<file path="config.mk">
export PLATFORM = asap7
export DESIGN_NAME = dht11_poll_sched
export DESIGN_NICKNAME = d
export VERILOG_FILES = /design/src/rtl/dht11_poll_sched.sv
export SDC_FILE = /design/constraint.sdc
export NUM_CORES = 1
export LEC_CHECK = 0
export BUFFER_PORTS_ARGS = -buffer_cell BUFx4_ASAP7_75t_R
export CORE_MARGIN = 1
export CORE_UTILIZATION = 60
export CORNER = WC
export DETAILED_ROUTE_END_ITERATION = 7
export GPL_TIMING_DRIVEN = 0
export PLACE_DENSITY = 0.83
export REMOVE_ABC_BUFFERS = 1
export SETUP_SLACK_MARGIN = 40.0
export SYNTH_ARGS = -nofsm -noshare
export SYNTH_HDL_FRONTEND = slang
export SYNTH_SLANG_ARGS = --single-unit
</file>
<file path="constraint.sdc">
# times in ps, capacitances in fF
create_clock -name sys_clk -period 1340 [get_ports sys_clk]
set_input_delay 268 -clock sys_clk [delete_from_list [all_inputs] [get_ports sys_clk]]
set_output_delay 268 -clock sys_clk [all_outputs]
set_load 2 [all_outputs]
</file>
<file path="src/rtl/dht11_poll_sched.sv">
// DHT11 read scheduler: merges display, UART and auto-poll requests into
// gap-limited reads with watchdog, retry, and last-good-measurement hold.
module dht11_poll_sched #(
    parameter int CLK_FREQ   = 50_000_000,
    parameter int MIN_GAP_MS = 2000,
    parameter int AUTO_MS    = 5000,
    parameter int TIMEOUT_MS = 50,
    parameter int RETRY_MAX  = 3,
    parameter int STALE_MS   = 10000
) (
    input  logic        sys_clk,
    input  logic        sys_rst_n,
    input  logic [1:0]  req,
    input  logic        auto_en,
    output logic [1:0]  ack,
    output logic        ack_err,
    output logic        rd_start,
    input  logic        rd_done,
    input  logic        rd_err,
    input  logic [31:0] rd_data,
    output logic [31:0] meas_data,
    output logic        data_valid,
    output logic        stale,
    output logic        busy,
    output logic [7:0]  fail_cnt
);

    localparam int TICK_DIV = CLK_FREQ / 1000;
    localparam int PRE_W    = $clog2(TICK_DIV + 2);
    localparam int GAP_W    = $clog2(MIN_GAP_MS + 2);
    localparam int AUTO_W   = $clog2(AUTO_MS + 2);
    localparam int WDOG_W   = $clog2(TIMEOUT_MS + 2);
    localparam int RETRY_W  = $clog2(RETRY_MAX + 2);
    localparam int AGE_W    = $clog2(STALE_MS + 2);

    typedef enum logic [2:0] {
        S_IDLE,
        S_START,
        S_BUSY,
        S_DONE,
        S_FAIL
    } state_t;

    state_t              state;
    state_t              state_nxt;
    logic [PRE_W-1:0]    pre_cnt;
    logic                ms_tick;
    logic [GAP_W-1:0]    gap_cnt;
    logic                gap_ok;
    logic [AUTO_W-1:0]   auto_cnt;
    logic                auto_fire;
    logic [2:0]          pend;
    logic [2:0]          svc;
    logic [WDOG_W-1:0]   wdog;
    logic                wdog_exp;
    logic [RETRY_W-1:0]  retry_cnt;
    logic                retry_left;
    logic                fail_final;
    logic                retire;
    logic                read_ok;
    logic [31:0]         rd_buf;
    logic [AGE_W-1:0]    age;

    // ---------------------------------------------------------------- ms tick
    assign ms_tick = (pre_cnt == PRE_W'(TICK_DIV - 1));

    // NOTE: sequential state uses non-blocking assignments so every register
    // samples pre-edge values regardless of block ordering.
    always_ff @(posedge sys_clk or negedge sys_rst_n) begin
        if (!sys_rst_n) begin
            pre_cnt <= '0;
        end else if (ms_tick) begin
            pre_cnt <= '0;
        end else begin
            pre_cnt <= pre_cnt + PRE_W'(1);
        end
    end

    // ------------------------------------------------------------- gap timer
    assign gap_ok = (gap_cnt == GAP_W'(MIN_GAP_MS));

    always_ff @(posedge sys_clk or negedge sys_rst_n) begin
        if (!sys_rst_n) begin
            gap_cnt <= '0;
        end else if (state == S_START) begin
            gap_cnt <= '0;
        end else if (ms_tick && !gap_ok) begin
            gap_cnt <= gap_cnt + GAP_W'(1);
        end
    end

    // ------------------------------------------------------------ auto timer
    assign auto_fire = auto_en && ms_tick && (auto_cnt == AUTO_W'(AUTO_MS - 1));

    always_ff @(posedge sys_clk or negedge sys_rst_n) begin
        if (!sys_rst_n) begin
            auto_cnt <= '0;
        end else if (!auto_en) begin
            auto_cnt <= '0;
        end else if (ms_tick) begin
            auto_cnt <= auto_fire ? '0 : auto_cnt + AUTO_W'(1);
        end
    end

    // ---------------------------------------------------------------- FSM
    assign wdog_exp   = (wdog == WDOG_W'(TIMEOUT_MS));
    assign retry_left = (retry_cnt < RETRY_W'(RETRY_MAX));
    assign fail_final = (state == S_FAIL) && !retry_left;
    assign retire     = (state == S_DONE) || fail_final;
    // An error or watchdog expiry outranks a coincident success pulse.
    assign read_ok    = (state == S_BUSY) && rd_done && !rd_err && !wdog_exp;

    always_ff @(posedge sys_clk or negedge sys_rst_n) begin
        if (!sys_rst_n) begin
            state <= S_IDLE;
        end else begin
            state <= state_nxt;
        end
    end

    always_comb begin
        // NOTE: defaults first so every path assigns each output -- no latches.
        state_nxt = state;
        rd_start  = 1'b0;
        busy      = 1'b0;
        case (state)
            S_IDLE: begin
                if ((|pend) && gap_ok) begin
                    state_nxt = S_START;
                end
            end
            S_START: begin
                rd_start  = 1'b1;
                busy      = 1'b1;
                state_nxt = S_BUSY;
            end
            S_BUSY: begin
                busy = 1'b1;
                if (rd_err || wdog_exp) begin
                    state_nxt = S_FAIL;
                end else if (rd_done) begin
                    state_nxt = S_DONE;
                end
            end
            S_DONE:  state_nxt = S_IDLE;
            S_FAIL:  state_nxt = S_IDLE;
            default: state_nxt = S_IDLE;
        endcase
    end

    // ----------------------------------------------- pending / service sets
    // New requests win over the retire clear so a late requester gets the next read.
    always_ff @(posedge sys_clk or negedge sys_rst_n) begin
        if (!sys_rst_n) begin
            pend <= '0;
            svc  <= '0;
        end else begin
            pend <= (pend & ~(retire ? svc : 3'b000)) | {auto_fire, req};
            if (state == S_START) begin
                svc <= pend;
            end
        end
    end

    // ------------------------------------------------- watchdog and retries
    always_ff @(posedge sys_clk or negedge sys_rst_n) begin
        if (!sys_rst_n) begin
            wdog      <= '0;
            retry_cnt <= '0;
        end else begin
            if (state == S_START) begin
                wdog <= '0;
            end else if ((state == S_BUSY) && ms_tick && !wdog_exp) begin
                wdog <= wdog + WDOG_W'(1);
            end

            if (retire) begin
                retry_cnt <= '0;
            end else if ((state == S_FAIL) && retry_left) begin
                retry_cnt <= retry_cnt + RETRY_W'(1);
            end
        end
    end

    // ------------------------------------------------------ result registers
    always_ff @(posedge sys_clk or negedge sys_rst_n) begin
        if (!sys_rst_n) begin
            rd_buf     <= '0;
            ack        <= '0;
            ack_err    <= 1'b0;
            meas_data  <= '0;
            data_valid <= 1'b0;
            fail_cnt   <= '0;
        end else begin
            ack     <= '0;
            ack_err <= 1'b0;
            if (read_ok) begin
                rd_buf <= rd_data;
            end
            if (state == S_DONE) begin
                ack        <= svc[1:0];
                meas_data  <= rd_buf;
                data_valid <= 1'b1;
            end else if (fail_final) begin
                ack     <= svc[1:0];
                ack_err <= 1'b1;
                if (fail_cnt != 8'hFF) begin
                    fail_cnt <= fail_cnt + 8'd1;
                end
            end
        end
    end

    // ------------------------------------------------------- data freshness
    always_ff @(posedge sys_clk or negedge sys_rst_n) begin
        if (!sys_rst_n) begin
            age   <= '0;
            stale <= 1'b1;
        end else begin
            if (state == S_DONE) begin
                age <= '0;
            end else if (ms_tick && (age != AGE_W'(STALE_MS))) begin
                age <= age + AGE_W'(1);
            end
            stale <= !data_valid || (age == AGE_W'(STALE_MS));
        end
    end

endmodule
</file>
; Word-level counts from Yosys, hierarchy flattened
; Cells that the tools add are included.
[totals]
word_cells = 94
regBits = 149
inputBits = 39
out_inout_bits = 47
[op_classes]
magnitude_cmp = 1
bitwise_logic = 4
reduce_logical = 29
mux = 23
n_eq_ne = 14
addsub = 7
[ops]
columns = op, n
row1 = $mux W13, 3
row2 = $mux W14, 2
row3 = $mux W11, 2
row4 = $mux W3, 6
row5 = $add A16 B1 Y16 const B, 1
row6 = $eq A16 B16 Y1 const B, 1
row7 = $mux W16, 1
row8 = $add A14 B1 Y14 const B, 1
row9 = $eq A14 B14 Y1 const B, 1
row10 = $ne A14 B14 Y1 const B, 1
row11 = $add A13 B1 Y13 const B, 1
row12 = $eq A13 B13 Y1 const B, 1
row13 = $logic_and A1 B1 Y1, 12
row14 = $mux W6, 2
row15 = $add A11 B1 Y11 const B, 1
row16 = $eq A11 B11 Y1 const B, 1
row17 = $pmux W3 S3, 1
row18 = $add A8 B1 Y8 const B, 1
row19 = $ne A8 B8 Y1 const B, 1
row20 = $reduce_bool A2 Y1, 4
row21 = $add A6 B1 Y6 const B, 1
row22 = $eq A3 B2 Y1 const B, 2
row23 = $eq A6 B6 Y1 const B, 1
row24 = $logic_not A1 Y1, 5
row25 = 19 further kinds, 25

; Longest topological paths before layout
; Gate-level depths: netlist (run 1).
[logic_depth]
depth_word = 8
mapped_depth = 8
depth_no_buf = 6

; Worst setup path after synthesis (run 1)
; OpenSTA, ideal clock, no wires.
[synth_path]
path_type = reg2reg
start = register pre_cnt[0]
end = register pre_cnt[15]
n_path_buf = 1
setup_time_ps = 33.3
stages_incl_launch_ff = 8
setup_slack_ps = 798.7
required_ps = 1306.7
synth_period_minus_slack_ps = 541.3
t_arrival_ps = 508.0
cell_sequence = DFFASRHQNx1 -> OR4x2 -> OR5x2 -> OR3x1 -> BUFx6f -> OR3x1 -> XOR2x2 -> AND2x4
[synth_between]
elab_chain_len = 2
word_cells_on_any_way = 3
cone_classes = 1 x add/sub / 1 x eq/ne / 1 x mux
[synth_lines]
columns = element, line_no
row1 = start: declaration, 46  ; logic [PRE_W-1:0] pre_cnt;
row2 = start signal: assignment, 75  ; pre_cnt <= pre_cnt + PRE_W'(1);
row3 = $add A16 B1 Y16 / $eq A16 B16 Y1 (equally long branches), "75, 65"
row4 = $mux W16 (*), 72  ; end else if (ms_tick) begin
; Every way passes the cells marked *; elsewhere a longest branch is shown, timed or not.
; A chain may end at the register's enable or synchronous reset.

; Worst setup path after layout (run 1)
[layout_path]
start = register state[2]
end = output port rd_start
[layout_between]
elab_chain_len = 2
[layout_lines]
columns = element, line_no
row1 = start: declaration, 44  ; state_t state;
row2 = start signal: assignment, 117  ; state <= state_nxt;
row3 = $eq A3 B1 Y1, 126  ; case (state)
row4 = $mux W1, 126
row5 = end: declaration, 17  ; output logic rd_start,
; Every way passes these cells.

==> impl_results.md, run 1 <==
* Crit path buffers/inverters at 3
* Final period util at 0.643
* Leakage at 1370 nW
* Number of clock sinks at 149
* Placement-stage cell area at 121 um^2
* Top area cells in the synthesized netlist: DFFASRHQNx1 55%, AND3x1 5.5%, AOI21x1 4.1%
* Routed WL at 1820 um
* Global route overflow at 0
* Hpwl dp at 1350 um
* Placer's final routability congestion estimate at 0.565
* Ys flop type: DFFASRHQNx1
* DRC violations left at 0
* Seq/Total Area, Yosys at 0.554
* Register-to-Register Setup Slack at 737 ps
* Hold WC Path Type: reg -> reg
* Placeable core region at 164 um^2
* Total number of H-tree levels at 4
* Number of cells traversed by the worst register-to-register path at 8
* Critical path start-end classification: reg -> out
* Share of the core filled with cells at 0.771
* Worst path required time at 1072 ps
* Area added between synthesis and finish at 24.4%
* Starting utilization of the core area at 0.620
* Unrepaired setup endpoints after global routing: false
* Buffer levels on the longest clock path at 2
* Post-layout instance count excluding filler cells at 1000
* Detailed router's first-iteration violation count at 147
* Overall via count from detail_route at 6831
* Largest net degree at the start of global routing at 54
* Skew final at 13.1 ps
* Total setup buffers inserted after CTS at 0
* Clock Root Buffer: BUFx4
* Area of all placed cells without fillers at 127 um^2
* Cell with the most instances after synthesis: DFFASRHQNx1
* Crit-path max FO at 22
* M4 WL post-DR at 174 um
* Count of antenna-violating nets left after detailed routing at 0
* Post-cts resize count at 0
* Final Critical Period at 862 ps
* Number of placement rows at 47
* Overall global routing resource usage at 0.102
* Capture endpoint of the worst hold path: meas_data[20]
* First-pass GRT wire length at 3050 um
* Detailed-router iteration count before antenna repair at 4
* Detail Route M3 WL at 949 um
* Pins Over Slew Limit at 0
* Cell count after synthesis at 652
* Hold Path Stages at 1
* Die height at 15.0 um
* Die outline area at 226 um^2
* Crit-path leading delay family: buffers and inverters
* Type of element launching the critical path: flop
* Insertion delay of the later-clocked pin in the worst-skew pair at 128 ps
* Total of warnings raised by yosys at 1
* Final Setup Violations at 0
* Delay of the slowest cell on the worst path at 144 ps
* Fraction of layout instances using a drive strength above 1 at 0.251
* Post-synthesis cell type with the largest combined area: DFFASRHQNx1
* Synthesized area per cell at 0.156 um^2
* Number of storage elements in the synthesis netlist at 149
* Cell breakdown of the critical path: INVx1, OR3x1, INVx1, BUFx4
* Relative slew margins at 0.228
* Cell count along the critical path at 4
* Critical R2R Capture: wdog[2]
* CTS tree: done
* Unique cell type count in the Yosys netlist at 33
* Vias in the first global route at 6500
* Proportion of netlist area held by the largest area contributor at 0.554
* Horizontal extent of the die at 15.0 um
* Max-cap violation count at 0
* Most used standard cells in the synthesized netlist: 149 x DFFASRHQNx1, 80 x INVx1, 64 x AND3x1, 39 x NOR2x1
* # IOs at 86
* Total placed cells including tap cells at 968
* Post-Place Worst Slack at 620 ps
* Port bufs at 85
* Average vias per placed instance at 6.83
* Hold-fix buffers at CTS at 0
* M2 routed wirelength after detailed routing at 622 um
* Number of antenna cells inserted at 0
* Slowest stage cell, crit path: DFFASRHQNx1
* Clock edge transition at the registers on the reported setup and hold paths at 24 ps
* Highest Clock Rate at 1160 MHz
* Worst setup EP type: output port
* Setup slack after layout at 478 ps
* Areal power density over the cells at 2780 nW/um^2
* Synthesized cell area at 102 um^2
* Most common cell type on the critical path: INVx1
* Nets@finish at 932
* Source of the worst hold timing path: meas_data[20]
* Maximum resistive drop on vdd at 0.00137 V
* Average wire per cell in the routed design at 1.82 um
* Result of the run: completed
* Number of buffers added by the clock tree synthesis step at 17
* Worst-margin pin slew at 247 ps
* Beginning of the worst register-to-register path: pre_cnt[10]
* Data arrival time of the critical path at 594 ps
* Aggregate negative setup slack at 0 ps
* Final hold viol count at 0
* Share of synthesized flip-flops with an asynchronous set or reset at 1.00
power breakdown:
group / switching, mW / internal [mW]
logic: 0.0501 / 0.0579
clock network: 0.0396 / 0.0577
registers: 0.0220 / 0.124
per-stage QoR:
| step | total power [mW] | hold WS (ps) |
|---|---|---|
| 2_1_floorplan | 0.212 | 80.9 |
| 3_3_place_gp | 0.249 | 83.8 |
| 3_5_place_dp | 0.256 | 84.5 |
| 4_1_cts | 0.354 | 84.3 |
| 5_1_grt | 0.364 | 86.6 |
| 6_report | 0.352 | 83.1 |
cell families (layout without fill, tap and decap cells):
kind of cell	Yosys count	in the layout	synth area share
AO/OA/AOI/OAI	118	118	0.124
other	1	149	0.000429
AND/OR/NAND/NOR	242	242	0.217
XOR/XNOR	28	28	0.0441
flip-flops	149	149	0.554
buffers and inverters	114	220	0.0597
worst max path at each step:
stage	start	slack, ps	endpoint
2_1_floorplan	state[2]	587	rd_start
3_3_place_gp	state[0]	426	pend[2]
3_5_place_dp	state[2]	620	rd_start
4_1_cts	state[2]	487	rd_start
5_1_grt	state[2]	453	rd_start
6_report	state[2]	478	rd_start
placed cells by master, fill, tap and decap left out, drive strengths merged, types with 4 or more instances in the layout:
cell and n:
AND2 28, AND3 64, AND4 7, AO21 37, AOI21 36, BUF 131
DFFASRHQN 149, INV 89, NAND2 27, NOR2 40, OA21 15, OA211 4
OAI21 21, OR2 8, OR3 37, OR4 17, OR5 12, TIEHI 149
XNOR2 12, XOR2 16
area by class of cell:
cell class / count / area, um^2
clock buffers: 23 / 4.56
clock inverters: 9 / 0.744
fillers: 765 / 37.7
inverters: 80 / 3.50
multi-input cells: 388 / 39.3
flip-flops and latches: 149 / 56.5
well taps: 94 / 2.74
tie cells: 149 / 6.52
repair buffers: 108 / 12.9
state kept, by name, summed over array words and instances (netlist names):
name	flops
wdog	6
retry_cnt	3
rd_buf	32
gap_cnt	11
state	3
data_valid	1
pre_cnt	16
auto_cnt	13
stale	1
svc	3
ack_err	1
fail_cnt	8
meas_data	32
ack	2
age	14
pend	3
layer usage:
layer | share of wire | global-route usage | up-vias
M3 | 0.52 | 0.213 | 443
M7 | 0 | 0 | -
M2 | 0.34 | 0.221 | 3811
M5 | 0.037 | 0.0306 | 0
M4 | 0.096 | 0.0336 | 75
M6 | 0 | 0 | 0
M1 | - | - | 2502
(Power assumes the default switching activity.)
==> run 2: changes to the inputs <==
--- a/config.mk
+++ b/config.mk
@@ -7,11 +7,11 @@
 export LEC_CHECK = 0
 export BUFFER_PORTS_ARGS = -buffer_cell BUFx4_ASAP7_75t_R
 export CORE_MARGIN = 1
-export CORE_UTILIZATION = 60
+export CORE_UTILIZATION = 59
 export CORNER = WC
 export DETAILED_ROUTE_END_ITERATION = 7
 export GPL_TIMING_DRIVEN = 0
-export PLACE_DENSITY = 0.83
+export PLACE_DENSITY = 0.82
 export REMOVE_ABC_BUFFERS = 1
 export SETUP_SLACK_MARGIN = 40.0
 export SYNTH_ARGS = -nofsm -noshare
==> constraint.sdc (replaced) <==
# times in ps, capacitances in fF
create_clock -name sys_clk -period 820 [get_ports sys_clk]
set_input_delay 164 -clock sys_clk [delete_from_list [all_inputs] [get_ports sys_clk]]
set_output_delay 164 -clock sys_clk [all_outputs]
set_load 2 [all_outputs]
==> impl_results.md, run 2 (synthesized netlist as in run 1, its figures left out) <==
* Routed WL at 1850 um (was 1820 um)
* Hold-fix buffers at CTS at 0 (unchanged)
* Setup slack after layout at 86.4 ps (was 478 ps)
* Crit path buffers/inverters at 3 (unchanged)
* Worst hold margin at 38.5 ps (was 83.1 ps)
* Post-cts resize count at 0 (unchanged)
* Clock Root Buffer: BUFx4 (unchanged)
* Type of element launching the critical path: flop (unchanged)
* Int Pwr at 387 uW (was 239 uW)
* Horizontal extent of the die at 15.1 um (was 15.0 um)
* Skew final at 8.77 ps (was 13.1 ps)
* Unrepaired setup endpoints after global routing: false (unchanged)
* CTS tree: done (unchanged)
* Share of the core filled with cells at 0.750 (was 0.771)
* Commonest non-fill, non-tap cells in the layout: 149 x DFFASRHQNx1, 149 x TIEHIx1, 85 x BUFx4 (unchanged)
* Worst path required time at 656 ps (was 1072 ps)
* Beginning of the worst register-to-register path: pre_cnt[5] (was pre_cnt[10])
* Sequential standard cell area at 56.5 um^2 (unchanged)
* Area added between synthesis and finish at 24.6% (was 24.4%)
* Areal power density over the cells at 4510 nW/um^2 (was 2780 nW/um^2)
* Placer's final routability congestion estimate at 0.566 (was 0.565)
* Final Critical Period at 734 ps
* Register-to-Register Setup Slack at 225 ps (was 737 ps)
* Critical R2R Capture: auto_cnt[6] (was wdog[2])
* Delay of the slowest cell on the worst path at 134 ps (was 144 ps)
* Placement-stage cell area at 122 um^2 (was 121 um^2)
* Hold WC Path Type: in -> async (was reg -> reg)
* Final period util at 0.895
* Area of all placed cells without fillers at 127 um^2 (about the same)
* Detailed router's first-iteration violation count at 144 (was 147)
* Fraction of layout instances using a drive strength above 1 at 0.251 (unchanged)
* Share of power burned in registers at 0.417 (was 0.414)
* Slowest stage cell, crit path: DFFASRHQNx1 (unchanged)
* Port bufs at 85 (unchanged)
* Pins Over Slew Limit at 0 (unchanged)
* Overall global routing resource usage at 0.103 (was 0.102)
* Data arrival time of the critical path at 570 ps (was 594 ps)
* Nets@finish at 932 (unchanged)
* Cell breakdown of the critical path: INVx1, OR3x1, INVx1, BUFx4 (unchanged)
* Highest Clock Rate at 1360 MHz
* Die height at 15.1 um (was 15.0 um)
* Global route overflow at 0 (unchanged)
* Area of combinational cells with multiple inputs at 39.3 um^2 (unchanged)
* Post-layout instance count excluding filler cells at 1002 (was 1000)
* Critical path start-end classification: reg -> out (unchanged)
* Number of placement rows at 48 (was 47)
* Final hold viol count at 0 (unchanged)
* Biggest regs: meas_data: 32 flops, rd_buf: 32 flops, pre_cnt: 16 flops (unchanged)
* Fill cell instance count of the final layout at 792 (was 765)
* First-pass GRT wire length at 3120 um (was 3050 um)
* Hpwl dp at 1370 um (was 1350 um)
* Total number of H-tree levels at 4 (unchanged)
* Insertion delay of the later-clocked pin in the worst-skew pair at 125 ps (was 128 ps)
* # IOs at 86 (unchanged)
* Number of antenna cells inserted at 0 (unchanged)
* Crit-path max FO at 22 (unchanged)
* Post-Place Worst Slack at 215 ps (was 620 ps)
* Count of antenna-violating nets left after detailed routing at 0 (unchanged)
* Average wire per cell in the routed design at 1.85 um (was 1.82 um)
* Final Setup Violations at 0 (unchanged)
* Overall power consumption at 572 uW (was 352 uW)
* Detailed-router iteration count before antenna repair at 4 (unchanged)
* Leakage at 1360 nW (was 1370 nW)
* DRC violations left at 0 (unchanged)
* Max-cap violation count at 0 (unchanged)
* Crit-path leading delay family: buffers and inverters (unchanged)
* Number of buffers added by the clock tree synthesis step at 17 (unchanged)
* Launching instance or port of the critical path: state[2] (unchanged)
* Number of cells traversed by the worst register-to-register path at 9 (was 8)
* Number of clock sinks at 149 (unchanged)
* Starting utilization of the core area at 0.602 (was 0.620)
* Overall via count from detail_route at 6750 (was 6831)
* Buffer levels on the longest clock path at 2 (unchanged)
* Die outline area at 229 um^2 (was 226 um^2)
* Relative slew margins at 0.219 (was 0.228)
* Maximum resistive drop on vdd at 0.00168 V (was 0.00137 V)
* Placeable core region at 169 um^2 (was 164 um^2)
* Average vias per placed instance at 6.74 (was 6.83)
* Clock edge transition at the registers on the reported setup and hold paths at 25 ps (was 24 ps)
* Vias in the first global route at 6560 (was 6500)
* Total placed cells including tap cells at 970 (was 968)
* Aggregate negative setup slack at 0 ps (unchanged)
* Portion of total power attributed to the clock network at 0.274 (was 0.277)
* Switching share of power at 0.321 (was 0.317)
* Worst setup EP type: output port (unchanged)
* Power share of the combinational group at 0.310 (was 0.309)
* Result of the run: completed (unchanged)
* Largest net degree at the start of global routing at 61 (was 54)
* Worst-margin pin slew at 250 ps (was 247 ps)
* Most common cell type on the critical path: INVx1 (unchanged)
* Sw Pwr at 184 uW (was 112 uW)
* Total setup buffers inserted after CTS at 0 (unchanged)
==> run 2: cell types whose count changed in the layout (fill, tap and decap cells not counted), sizes merged <==
cell / previous run / this run
CKINVDC: 0 / 1
INV: 89 / 88
==> run 2: metal layers <==
layer	global-route usage	vias to the layer above	wire length (um)
M5	0.0249	0	58
M4	0.0321	79	166
M1	-	2502	-
M6	0	0	0
M3	0.224	414	1020
M2	0.222	3755	605
M7	0	-	0
==> run 2: area by class of cell <==
type / count / area share
clock buffer: 23 / 0.0350
clock inverter: 9 / 0.00781
inverter: 80 / 0.0276
multi-input combinational: 388 / 0.309
sequential: 149 / 0.445
tap: 96 / 0.0220
tie: 149 / 0.0513
timing repair buffer: 108 / 0.102
==> run 2: power by group through the flow <==
stage / combinational, mW / clock [mW] / sequential (mW)
global placement: 0.164 / 0 / 0.242
global route: 0.187 / 0.163 / 0.241
detailed placement: 0.177 / 0 / 0.241
finish: 0.177 / 0.157 / 0.238
CTS: 0.178 / 0.158 / 0.238
floorplan: 0.109 / 0 / 0.237
==> run 2: how the worst max path moves through the flow <==
stage | end | cells past startpoint
floorplan | pend[2] | 5
global placement | pend[2] | 5
detailed placement | rd_start | 4
CTS | rd_start | 4
global route | rd_start | 4
finish | rd_start | 4
==> run 3: changes to the inputs <==
--- a/config.mk
+++ b/config.mk
@@ -7,11 +7,12 @@
 export LEC_CHECK = 0
 export BUFFER_PORTS_ARGS = -buffer_cell BUFx4_ASAP7_75t_R
 export CORE_MARGIN = 1
-export CORE_UTILIZATION = 59
+export CORE_UTILIZATION = 60
 export CORNER = WC
+export CTS_BUF_LIST = BUFx4_ASAP7_75t_R BUFx8_ASAP7_75t_R
 export DETAILED_ROUTE_END_ITERATION = 7
 export GPL_TIMING_DRIVEN = 0
-export PLACE_DENSITY = 0.82
+export PLACE_DENSITY = 0.83
 export REMOVE_ABC_BUFFERS = 1
 export SETUP_SLACK_MARGIN = 40.0
 export SYNTH_ARGS = -nofsm -noshare
==> impl_results.md, run 3 (synthesized netlist as in run 1, its figures left out) <==
* Global route overflow at 0 (unchanged)
* Detailed-router iteration count before antenna repair at 4 (unchanged)
* Critical path start-end classification: reg -> out (unchanged)
* Placeable core region at 164 um^2 (was 169 um^2)
* Largest net degree at the start of global routing at 54 (was 61)
* Number of clock sinks at 149 (unchanged)
* Routed WL at 1820 um (was 1850 um)
* Overall via count from detail_route at 6789 (was 6750)
* Worst-margin pin slew at 244 ps (was 250 ps)
* CTS tree: done (unchanged)
* Nets@finish at 932 (unchanged)
* Total number of H-tree levels at 4 (unchanged)
* Pins Over Slew Limit at 0 (unchanged)
* Delay of the slowest cell on the worst path at 145 ps (was 134 ps)
* Final Critical Period at 743 ps (was 734 ps)
* Worst path required time at 656 ps (about the same)
* Worst hold margin at 52.1 ps (was 38.5 ps)
* Clock edge transition at the registers on the reported setup and hold paths at 26 ps (was 25 ps)
* DRC violations left at 0 (unchanged)
* Hold-fix buffers at CTS at 0 (unchanged)
* Final period util at 0.907 (was 0.895)
* Number of antenna cells inserted at 0 (unchanged)
* Starting utilization of the core area at 0.620 (was 0.602)
* Areal power density over the cells at 4300 nW/um^2 (was 4510 nW/um^2)
* Leakage at 1330 nW (was 1360 nW)
* Max-cap violation count at 0 (unchanged)
* Hpwl dp at 1350 um (was 1370 um)
* Number of placement rows at 47 (was 48)
* Post-cts resize count at 0 (unchanged)
* Data arrival time of the critical path at 579 ps (was 570 ps)
* Detailed router's first-iteration violation count at 186 (was 144)
* Vias in the first global route at 6483 (was 6560)
* Final hold viol count at 0 (unchanged)
* Area added between synthesis and finish at 23.3% (was 24.6%)
* Clock Root Buffer: BUFx4 (unchanged)
* Maximum resistive drop on vdd at 0.00193 V (was 0.00168 V)
* Most common cell type on the critical path: INVx1 (unchanged)
* # IOs at 86 (unchanged)
* Crit path buffers/inverters at 3 (unchanged)
* Biggest regs: meas_data: 32 flops, rd_buf: 32 flops, pre_cnt: 16 flops (unchanged)
* Share of the core filled with cells at 0.764 (was 0.750)
* Type of element launching the critical path: flop (unchanged)
* Placer's final routability congestion estimate at 0.565 (was 0.566)
* Worst setup EP type: output port (unchanged)
* Number of buffers added by the clock tree synthesis step at 17 (unchanged)
* Count of antenna-violating nets left after detailed routing at 0 (unchanged)
* Die outline area at 226 um^2 (was 229 um^2)
* Buffer levels on the longest clock path at 2 (unchanged)
* Commonest non-fill, non-tap cells in the layout: 149 x DFFASRHQNx1, 149 x TIEHIx1, 85 x BUFx4 (unchanged)
* Total setup buffers inserted after CTS at 0 (unchanged)
* Hold WC Path Type: in -> async (unchanged)
* Unrepaired setup endpoints after global routing: false (unchanged)
* Result of the run: completed (unchanged)
* Crit-path max FO at 22 (unchanged)
* Die height at 15.0 um (was 15.1 um)
* Insertion delay of the later-clocked pin in the worst-skew pair at 118 ps (was 125 ps)
* Average wire per cell in the routed design at 1.82 um (was 1.85 um)
* Skew final at 10.2 ps (was 8.77 ps)
* Highest Clock Rate at 1350 MHz (was 1360 MHz)
* Cell breakdown of the critical path: INVx1, OR3x1, INVx1, BUFx4 (unchanged)
* Relative slew margins at 0.237 (was 0.219)
* First-pass GRT wire length at 3040 um (was 3120 um)
* Slowest stage cell, crit path: DFFASRHQNx1 (unchanged)
* Average vias per placed instance at 6.79 (was 6.74)
* Horizontal extent of the die at 15.0 um (was 15.1 um)
* Fraction of layout instances using a drive strength above 1 at 0.251 (unchanged)
* Crit-path leading delay family: buffers and inverters (unchanged)
* Overall global routing resource usage at 0.101 (was 0.103)
* Final Setup Violations at 0 (unchanged)
* Port bufs at 85 (unchanged)
[run 3: cell count changes in the layout (fill, tap and decap cells not counted), sizes merged]
cell,previous run,this run
INV,88,94
CKINVDC,1,0
BUF,131,126
[run 3: per-layer routing]
metal | part of all wire | up-vias | track usage | wire [um]
M1 | - | 2502 | - | -
M2 | 0.34 | 3739 | 0.221 | 611
M3 | 0.53 | 464 | 0.210 | 955
M4 | 0.099 | 84 | 0.0338 | 180
M5 | 0.039 | 0 | 0.0315 | 70
M6 | 0 | 0 | 0 | 0
M7 | 0 | - | 0 | 0
[run 3: layout make-up]
| class | instances | area, um^2 |
|---|---|---|
| well taps | 94 | 2.74 |
| tie cells | 149 | 6.52 |
| inverters | 80 | 3.50 |
| clock inverters | 14 | 1.04 |
| multi-input cells | 388 | 39.3 |
| repair buffers | 108 | 12.9 |
| flip-flops and latches | 149 | 56.5 |
| clock buffers | 18 | 3.08 |
| fillers | 784 | 38.9 |
[run 3: worst paths after layout]
path,to,startpoint,slack [ps],cells past startpoint
setup / recovery,rd_start,state[2],77,4
hold / removal,auto_cnt[5],sys_rst_n,52,1
setup reg to reg,gap_cnt[3],pre_cnt[10],218,8
hold reg to reg,meas_data[20],meas_data[20],83,1
max in group asynchronous,rd_buf[7],sys_rst_n,564,3
min in group sys_clk,meas_data[20],meas_data[20],83,1
[run 3: report_power, final]
group / internal [mW] / switching, mW / total [mW]
combinational: 0.0946 / 0.0819 / 0.177
clock: 0.0618 / 0.0628 / 0.125
sequential: 0.202 / 0.0362 / 0.238
[run 3: per-stage QoR]
stage          instance area [um^2]  total power, mW  setup TNS [ps]  worst slack (ps)  std cells
3_5_place_dp                    121            0.418               0               204        968
6_report                        126            0.540               0              76.6       1000
3_3_place_gp                    117            0.406           -1109             -94.4        945
4_1_cts                         126            0.542               0              76.6       1000
5_1_grt                         126            0.559               0              47.3       1000
2_1_floorplan                   106            0.346               0              76.3        766
